### src/rtl/bundle_majority_kernel.sv
// Per-bit majority-vote bundler for binary hypervector words.
// Each bundle runs IDLE -> ACCUM -> RESOLVE -> DONE. Per-bit vote counters
// accumulate operand bits, then RESOLVE registers the majority result.
module bundle_majority_kernel #(
  parameter int                     HV_DATA_WIDTH = 32,
  parameter int                     COUNT_WIDTH   = 6,
  parameter logic [HV_DATA_WIDTH-1:0] TIE_PATTERN = 32'hAAAAAAAA
) (
  input  logic                     clk,
  input  logic                     reset_n,
  input  logic                     valid,
  input  logic                     first,
  input  logic                     last,
  input  logic [HV_DATA_WIDTH-1:0] data_in,
  output logic [HV_DATA_WIDTH-1:0] data_out,
  output logic                     ready,
  output logic                     done
);

  typedef enum logic [1:0] {
    S_IDLE    = 2'd0,
    S_ACCUM   = 2'd1,
    S_RESOLVE = 2'd2,
    S_DONE    = 2'd3
  } state_t;

  localparam logic [COUNT_WIDTH-1:0] CNT_MAX = '1;

  state_t                                    state_q, state_d;
  logic [HV_DATA_WIDTH-1:0][COUNT_WIDTH-1:0] cnt_q, cnt_d;
  logic [COUNT_WIDTH-1:0]                    n_q, n_d;
  logic [HV_DATA_WIDTH-1:0]                  data_out_q, data_out_d;
  logic                                      xfer;

  // Increment that sticks at the counter ceiling instead of wrapping.
  function automatic logic [COUNT_WIDTH-1:0] sat_inc(input logic [COUNT_WIDTH-1:0] v,
                                                     input logic inc);
    if (inc && (v != CNT_MAX)) return v + COUNT_WIDTH'(1);
    return v;
  endfunction

  // Majority decision for one bit; the extra bit keeps 2*cnt exact.
  function automatic logic vote(input logic [COUNT_WIDTH-1:0] cnt,
                                input logic [COUNT_WIDTH-1:0] n,
                                input logic                   tie);
    logic [COUNT_WIDTH:0] twice;
    logic [COUNT_WIDTH:0] total;
    twice = {cnt, 1'b0};
    total = {1'b0, n};
    if (twice > total) return 1'b1;
    if (twice == total) return tie;
    return 1'b0;
  endfunction

  assign ready    = (state_q == S_IDLE) || (state_q == S_ACCUM);
  assign done     = (state_q == S_DONE);
  assign data_out = data_out_q;
  assign xfer     = valid && ready;

  // Next-state, counter update and result resolution.
  always_comb begin
    state_d    = state_q;
    cnt_d      = cnt_q;
    n_d        = n_q;
    data_out_d = data_out_q;
    unique case (state_q)
      S_IDLE: begin
        if (xfer && first) begin
          for (int i = 0; i < HV_DATA_WIDTH; i++) cnt_d[i] = COUNT_WIDTH'(data_in[i]);
          n_d     = COUNT_WIDTH'(1);
          state_d = last ? S_RESOLVE : S_ACCUM;
        end
      end
      S_ACCUM: begin
        if (xfer) begin
          if (first) begin
            for (int i = 0; i < HV_DATA_WIDTH; i++) cnt_d[i] = COUNT_WIDTH'(data_in[i]);
            n_d = COUNT_WIDTH'(1);
          end else if (n_q != CNT_MAX) begin
            // Once n is saturated the whole bundle freezes; cnt can never pass n.
            for (int i = 0; i < HV_DATA_WIDTH; i++) cnt_d[i] = sat_inc(cnt_q[i], data_in[i]);
            n_d = sat_inc(n_q, 1'b1);
          end
          if (last) state_d = S_RESOLVE;
        end
      end
      S_RESOLVE: begin
        for (int i = 0; i < HV_DATA_WIDTH; i++) data_out_d[i] = vote(cnt_q[i], n_q, TIE_PATTERN[i]);
        state_d = S_DONE;
      end
      S_DONE: begin
        state_d = S_IDLE;
      end
      default: state_d = S_IDLE;
    endcase
  end

  // State, counters and result register with asynchronous clear.
  always_ff @(posedge clk or negedge reset_n) begin
    if (!reset_n) begin
      state_q    <= S_IDLE;
      cnt_q      <= '0;
      n_q        <= '0;
      data_out_q <= '0;
    end else begin
      state_q    <= state_d;
      cnt_q      <= cnt_d;
      n_q        <= n_d;
      data_out_q <= data_out_d;
    end
  end

endmodule
### config.mk
export PLATFORM = asap7
export DESIGN_NAME = bundle_majority_kernel
export DESIGN_NICKNAME = d
export VERILOG_FILES = /design/src/rtl/bundle_majority_kernel.sv
export SDC_FILE = /design/constraint.sdc
export NUM_CORES = 1
export LEC_CHECK = 0
export ABC_AREA = 1
export ABC_CLOCK_PERIOD_IN_PS = 280
export BUFFER_PORTS_ARGS = -buffer_cell BUFx2_ASAP7_75t_R
export CAP_MARGIN = 20
export CORE_UTILIZATION = 60
export CORNER = BC
export CTS_BUF_LIST = BUFx2_ASAP7_75t_R BUFx4_ASAP7_75t_R BUFx8_ASAP7_75t_R
export DETAILED_ROUTE_END_ITERATION = 7
export GPL_TIMING_DRIVEN = 0
export PLACE_DENSITY_LB_ADDON = 0.2
export SLEW_MARGIN = 20
export SYNTH_ARGS = -nofsm -noshare
export SYNTH_HDL_FRONTEND = slang
export SYNTH_SLANG_ARGS = --single-unit
### constraint.sdc
# times in ps, capacitances in fF
create_clock -name clk -period 280 [get_ports clk]
set_clock_uncertainty 10 [all_clocks]
set_input_delay 56 -clock clk [delete_from_list [all_inputs] [get_ports clk]]
set_output_delay 56 -clock clk [all_outputs]
set_load 2 [all_outputs]
**Yosys cells after proc, flatten, opt, wreduce, memory -nomap -nowiden**

Index checks and enable logic that the tools add are counted.

- Add/subtract/negate cells: 33
- Multiply operators: 0
- Divide/modulo/power cells: 0
- Order comparisons: 32
- Equality and inequality tests: 105
- Shift operators: 0
- Muxes and demuxes: 532
- Bitwise logic cells: 0
- Reduce and logical (&&, ||, !) cells: 71

Operators by type and width:

| operator | number |
|---|---|
| 192-bit two-way mux | 4 |
| 1-bit two-way mux | 452 |
| 6-bit two-way mux | 69 |
| 192-bit one-hot mux with 2 select lines | 1 |
| 7-bit by 6-bit == test with 1-bit output | 32 |
| 7-bit by 6-bit greater-than comparator with 1-bit output | 32 |
| 6-bit by 1-bit adder with 6-bit output (second input constant) | 33 |
| 6-bit inequality test (second input constant) | 33 |
| 5-bit AND reduction | 33 |
| 3-bit by 2-bit inequality test with 1-bit output (second input constant) | 34 |
| 1-bit logical AND | 34 |
| 6-bit one-hot mux with 2 select lines | 1 |
| 2-bit two-way mux | 4 |
| 2-bit one-hot mux with 4 select lines | 1 |
| 2-bit == test (second input constant) | 2 |
| 2-bit inequality test (second input constant) | 2 |
| 3-bit AND reduction | 1 |
| 2-bit by 1-bit == test with 1-bit output (second input constant) | 1 |
| 2-bit zero test | 1 |
| 2-bit by 1-bit inequality test with 1-bit output (second input constant) | 1 |
| 2-bit nonzero test | 1 |
| 1-bit logical OR | 1 |

- Register bits: 232
- Bits in latches: 0
- Bits in writable memories: 0
- Memory bits (read-only): 0
- Input bits: 37
- Output and inout bits: 34
- Logic and storage cells: 808
- Memories kept: 0

**Longest topological paths before layout**

Gate-level depths: netlist of run 1.

- Depth after elaboration: 12
- Gate-level depth with buffers: 10
- Depth with buffers taken out: 7

**Least setup slack after synthesis of run 1**

No wires, ideal clock.

- Kind: reg2reg
- From: register state_q[1]
- To: register cnt_q[0] (netlist bit)
- Setup time: 15.4 ps
- Arrival time: 213.9 ps
- Required time: 254.6 ps
- Setup slack: 40.7 ps
- Stages on the path, launching flop included: 10
- Buffers on the path: 2
- Period minus slack after synthesis: 239.3 ps
- Cell sequence: DFFASRHQNx1 > INVx2 > NOR2x1 > NAND2x2 > INVx2 > BUFx3 > BUFx3 > NAND2x1 > NAND2x2 > OAI21x1

- Cells in the longest elaborated chain, start to end: 6
- Elaborated cells on any way between the ends: 12
- Those cells by class: eq/ne (5); mux (1); reduce/logical (6)

RTL lines:

| what | RTL line | text |
|---|---|---|
| start: declaration | 29 | `state_t state_q, state_d;` |
| start signal: assignment | 106 | `state_q <= state_d;` |
| 2-bit by 1-bit == test with 1-bit output or 2-bit zero test (tied branches) | 55, 66 |  |
| 1-bit logical OR | 55 | `assign ready = (state_q == S_IDLE) \|\| (state_q == S_ACCUM);` |
| 1-bit logical AND | 58 | `assign xfer = valid && ready;` |
| 1-bit logical AND | 68 | `if (xfer && first) begin` |
| 2-bit by 1-bit inequality test with 1-bit output (no source line) | -- |  |
| 5-bit AND reduction (no source line) | -- |  |
| end signal: assignment | 107 | `cnt_q <= cnt_d;` |
| end: declaration | 30 | `logic [HV_DATA_WIDTH-1:0][COUNT_WIDTH-1:0] cnt_q, cnt_d;` |

Several ways; a longest one is shown, not always the timed one.
A chain may end at the register's enable or synchronous reset.

**Worst setup path in the final report of run 1**

- From: register state_q[0]
- To: register data_out_q[4] (netlist: data_out[4])

- Cells in the longest elaborated chain, start to end: 1

RTL lines:

| what | RTL line | text |
|---|---|---|
| 2-bit == test | 66 | `unique case (state_q)` |
| end signal: assignment | 109 | `data_out_q <= data_out_d;` |
| end: declaration | 32 | `logic [HV_DATA_WIDTH-1:0] data_out_q, data_out_d;` |

No other way between the ends.

==> metrics.yaml, run 1 <==
crit_path_cell_trace: "BUFx3 -> INVx2 -> NOR2x1 -> INVx1 -> BUFx2 -> AOI21x1 -> AOI21x1"
postCtsResizedCells: 0
clock_path_buffers: 3
ctsHtreeMaxLevel: 1
vdd_ir_drop_max_mv: 10.90
synth_area_per_cell_sq_um: 0.1279
tns_ps: 0
postSynthCellCount: 2210
gp_congestion: 0.6293
grt_pass1_wl_um: 11910
pwr_density_cell_mw_per_mm2: 20670
final_hold_viol_count: 0
maxSlewHeadroom_pct: 31.65
synth_top_cells_by_count: "446 x OAI21x1, 277 x INVx1, 236 x NAND2x1, 232 x DFFASRHQNx1, 212 x NOR2x1"
via_per_inst: 8.327
grt_start_max_net_pins: 82
ys.flop_type: "DFFASRHQNx1"
clock_latency_ps: 67
grt_pass1_vias: 20100
cp.required_ps: 320
slowest_delay_ps: 49
worstSetupEndpointType: "flop"
io_buffers: 70
worst_pin_slew_ps: 218.7
yosys.area.top_type: "DFFASRHQNx1"
cp_max_fo: 10
ios: 71
drtAntennaViolNets: 0
syn2layout_area_growth_pct: 10.09
cts.sinks: 232
cts_buffers: 29
finalHoldWorstSlack_ps: 5.369
dp_hpwl_um: 5565
wl_per_cell_um: 3.015
synth-seq-cells: 232
power.leakage_nw: 164.8
max_freq_mhz: 3673
grt_overflow: 0
setup.worst_path.start_class: "flop"
final_net_count: 2588
place_inst: 2674
hold_class: "in2reg"
remaining_drc_errors: 0
crit_top_cell: "AOI21x1"
dp_slack_ps: 1.613
min_period_ps: 272.3
initial_core_util_pct: 60.46
die_h_um: 23.71
wl_um: 8225
finalSetupViolations: 0
core_area_sq_um: 467.7
ys_seq_area_share_pct: 31.10
critPathSlowestCell: "INVx1"
drt_iter0_drc: 512
crit_type: "reg2reg"
n_antenna_cell: 0
rsz0062_at_grt: "false"
vias: 22720
status: "finished clean"
cts_tree: "built"
fin_cells: 2728
fin_crit_sh_pct: 97.24
ys_types: 31
arrival_ps: 313
clkTransAtPathRegs_ps: 11
synth.most_common_cell: "OAI21x1"
drv_slew: 0
drive_gt1_share_pct: 18.61
netlist_area_sq_um: 282.8
rows: 80
cap_violations: 0
die_area_sq_um: 562.1
die_w_um: 23.71
first_pass_iters: 4
root_buffer: "BUFx8"
synth_area_leaders: "DFFASRHQNx1 31%, OAI21x1 18%, NAND2x1 7.3%"
layout_setup_ws_ps: 7.739
synthDominantCellAreaShare_pct: 31.10
track_usage_pct: 17.38
reg2reg_slack_ps: 8
ys_warn_count: 1
nFillCells: 2545
utilization_pct: 66.55
async_reset_ff_share_pct: 100.0
worst max-delay path, delay by kind of cell (launching register included):
| kind | cells | cell delay, ps |
|---|---|---|
| AO/OA/AOI/OAI | 2 | 28 |
| buffers and inverters | 4 | 133 |
| flip-flops | 1 | 39 |
| AND/OR/NAND/NOR | 1 | 28 |
routing by layer:
layer	GRT usage (%)	vias up	wire (um)	share of wire, %
M1	-	7831	-	-
M2	39.66	12560	2484	30
M3	37.35	2096	4183	51
M4	4.716	219	1332	16
M5	2.845	8	206	2.5
M6	0	0	19	0.23
M7	0	-	0	0
report_power, final:
part           internal (mW)  total (mW)  switching (mW)
clock                  0.628        1.10           0.476
combinational           1.28        3.76            2.48
sequential              1.32        1.57           0.249
timing repair:
| action | CTS | global route |
|---|---|---|
| setup buffers | 1 | 0 |
| endpoints found under the setup margin | 2 | 0 |
| endpoints found under the hold margin | 42 | 0 |
| hold buffers | 5 | 0 |
layout make-up:
class | count | area [sq um] | area share (%)
Multi-Input combinational cell | 1572 | 172.8 | 55.50
Sequential cell | 232 | 87.95 | 28.25
Inverter | 280 | 12.29 | 3.948
Tie cell | 232 | 10.15 | 3.260
Buffer | 125 | 9.725 | 3.124
Clock buffer | 47 | 7.100 | 2.281
Timing Repair Buffer | 79 | 6.590 | 2.117
Tap cell | 160 | 4.666 | 1.499
Clock inverter | 1 | 0.05832 | 0.01874
stage by stage:
stage / instance area, sq um / total power, mW
floorplan: 292.9 / 4.545
global placement: 302.6 / 5.239
detailed placement: 303.7 / 5.274
CTS: 311.3 / 6.368
global route: 311.3 / 6.582
finish: 311.3 / 6.435
flip-flops by register name, indices dropped and copies added, names as in the netlist:
| signal | flops |
|---|---|
| n_q | 6 |
| cnt_q | 192 |
| data_out | 32 |
| state_q | 2 |
cell families (layout without fill, tap and decap cells):
kind of cell | Yosys count | count (layout) | share of synthesized area, %
other | 1 | 232 | 0.01547
XOR/XNOR | 3 | 3 | 0.1702
buffers and inverters | 405 | 532 | 7.786
flip-flops | 232 | 232 | 31.10
adder cells (fa/ha/maj) | 10 | 10 | 0.4641
AO/OA/AOI/OAI | 771 | 771 | 31.82
AND/OR/NAND/NOR | 788 | 788 | 28.64
cells in the final DEF (no fill, tap or decap), drive strengths merged, types with 20 or more instances in the layout:
cell       instances
NOR2             212
AOI21            107
BUF              251
AND2             117
AO21              59
OAI22             20
INV              281
DFFASRHQN        232
OA21              58
NAND2            264
TIEHI            232
AO22              29
OR5               32
OAI21            446
NAND3             98
AOI22             38
NOR3              32
worst paths after layout:
check	from	end	cells past startpoint
worst max-delay path	state_q[0]	data_out[4]	7
worst min-delay path	last	state_q[1]	4
worst max register to register	state_q[0]	data_out[4]	7
worst min register to register	data_out[27]	data_out[27]	3
max in group asynchronous	reset_n	cnt_q[171]	7
min in group asynchronous	reset_n	cnt_q[29]	4
Note: power is estimated with default switching activity, not from simulation.
==> run 2, diff against run 1 <==
--- a/config.mk
+++ b/config.mk
@@ -13,7 +13,6 @@
 export CORNER = BC
 export CTS_BUF_LIST = BUFx2_ASAP7_75t_R BUFx4_ASAP7_75t_R BUFx8_ASAP7_75t_R
 export DETAILED_ROUTE_END_ITERATION = 7
-export GPL_TIMING_DRIVEN = 0
 export PLACE_DENSITY_LB_ADDON = 0.2
 export SLEW_MARGIN = 20
 export SYNTH_ARGS = -nofsm -noshare
==> run 2 against run 1 <==
The flow now finishes with violations (setup timing). Wire length shrank 24%. Worst setup slack worse by 8.9 ps. Core utilization shrank 0.49 points. Combinational power is 5% lower. Total power down 2.6%. Maximum frequency fell by 3.2%. Worst hold slack got worse by 2.0 ps. Sequential cell count is the same. Sequential power about the same. First-iteration DRC count down 25%.
==> metrics.yaml, run 2 (same netlist as run 1, synthesis figures left out) <==
final_cell_mix: "446 x OAI21x1, 277 x INVx1, 236 x NAND2x1"
dpl_cell_area_sq_um: 301.3  # -0.79%
die_area_sq_um: 562.1  # unchanged
drtAntennaViolNets: 0  # unchanged
regMostFlops: "cnt_q"
max_freq_mhz: 3557  # -3.2%
die_h_um: 23.71  # unchanged
arrival_ps: 320  # +8 ps
ios: 71  # unchanged
cts_buffers: 30  # +3.4%
clock_latency_ps: 66  # -2 ps
worstSetupEndpointType: "flop"
vdd_ir_drop_max_mv: 9.611  # -12%
wl_per_cell_um: 2.332  # -23%
drv_slew: 0  # unchanged
root_buffer: "BUFx8"
postCtsResizedCells: 0  # unchanged
route.m3.wl_um: 3239  # -23%
initial_core_util_pct: 60.46  # unchanged
layout_commonest_cell: "OAI21x1"
utilization_pct: 66.06  # -0.49 points
vias: 20910  # -7.9%
via_per_inst: 7.851  # -5.7%
route.m4.wl_um: 807  # -39%
cp.required_ps: 319  # about the same
remaining_drc_errors: 0  # unchanged
violations: "setup timing"
dp_hpwl_um: 4204  # -24%
layout_setup_ws_ps: -1.144  # -8.883 ps
drt-m2-wl_um: 2050  # -17%
final_area_sq_um: 309.0  # -0.74%
power.leakage_nw: 163.4  # -0.86%
io_buffers: 70  # unchanged
largest_reg_flops: 192  # unchanged
worst_pin_slew_ps: 120.9  # -97.78 ps
grt_pass1_vias: 19490  # -3.1%
hold_class: "in2async"
drive_gt1_share_pct: 16.57  # -2.0 points
grt_overflow: 0  # unchanged
clkTransAtPathRegs_ps: 12  # about the same
die_w_um: 23.71  # unchanged
rsz0062_at_grt: "false"
nFillCells: 2496  # -1.9%
n_antenna_cell: 0  # unchanged
pwr_density_cell_mw_per_mm2: 20290  # -1.8%
fin_crit_sh_pct: 100.4  # +3.2 points
maxSlewHeadroom_pct: 62.20  # +31 points
cts_tree: "built"
gp_congestion: 0.5671  # -9.9%
first_pass_iters: 4  # unchanged
track_usage_pct: 13.43  # -4.0 points
crit_type: "reg2reg"
grt_start_max_net_pins: 67  # -18%
ctsHoldBuffers: 2  # -3
min_period_ps: 281.1  # +8.883 ps
ctsHtreeMaxLevel: 1  # unchanged
cp_max_fo: 50  # +40
cts.sinks: 232  # unchanged
cap_violations: 0  # unchanged
final_hold_viol_count: 0  # unchanged
final_net_count: 2519  # -2.7%
status: "finished with violations"
wl_um: 6213  # -24%
syn2layout_area_growth_pct: 9.276
drt_iter0_drc: 382  # -25%
setup.worst_path.start_class: "flop"
cts_setup_buffers: 0  # -1
finalSetupViolations: 4  # +4
clock_path_buffers: 3  # unchanged
core_area_sq_um: 467.7  # unchanged
rows: 80  # unchanged
grt_pass1_wl_um: 9929  # -17%
run 2: final timing paths:
check / start / endpoint / slack, ps / cells past startpoint
max in group asynchronous: reset_n / data_out[22] / 177 / 3
setup / recovery: state_q[1] / cnt_q[113] / -1 / 8
hold reg to reg: data_out[30] / data_out[30] / 38 / 3
setup reg to reg: state_q[1] / cnt_q[113] / -1 / 8
min in group clk: last / state_q[1] / 9 / 4
hold / removal: reset_n / cnt_q[77] / 3 / 2
run 2: per-stage QoR:
step / total power [mW] / TNS [ps] / cells / worst slack [ps] / hold WS, ps
2_1_floorplan: 4.545 / 0 / 2441 / 40.72 / 29.10
3_3_place_gp: 5.105 / 0 / 2608 / 34.10 / 37.25
3_5_place_dp: 5.142 / 0 / 2608 / 27.48 / 37.47
4_1_cts: 6.266 / 0 / 2664 / 30.07 / 0.9788
5_1_grt: 6.488 / 0 / 2664 / 4.355 / 1.105
6_report: 6.270 / -3.733 / 2664 / -1.144 / 3.375
run 2: worst max-delay path, cell delays in order, from the launching register on:
cell and delay, ps:
DFFASRHQNx1 45, INVx2 24, NOR2x1 18, NAND2x2 19, INVx4 12, BUFx24 22, NAND2x1 44, NAND2x2 18
OAI21x1 14
run 2: layout make-up:
type                       count  area, sq um  share of cell area, %
multi-input combinational   1572        172.8                  55.93
sequential                   232        87.95                  28.46
timing repair buffer         134        13.52                  4.374
inverter                     280        12.32                  3.987
tie                          232        10.15                  3.284
clock buffer                  50        7.319                  2.369
tap                          160        4.666                  1.510
clock inverter                 4       0.2624                0.08493
run 2: power by group:
group / leakage, nW / switching [mW] / internal [mW]
clock: 6.25 / 0.485 / 0.646
sequential: 24.4 / 0.252 / 1.32
combinational: 133 / 2.25 / 1.32
run 2: routing by layer:
| metal | track usage, % | share of wire (%) | up-vias |
|---|---|---|---|
| M1 | - | - | 7698 |
| M2 | 31.78 | 33 | 11660 |
| M3 | 29.27 | 52 | 1424 |
| M4 | 2.110 | 13 | 132 |
| M5 | 1.952 | 1.9 | 0 |
| M6 | 0 | 0 | 0 |
| M7 | 0 | 0 | - |
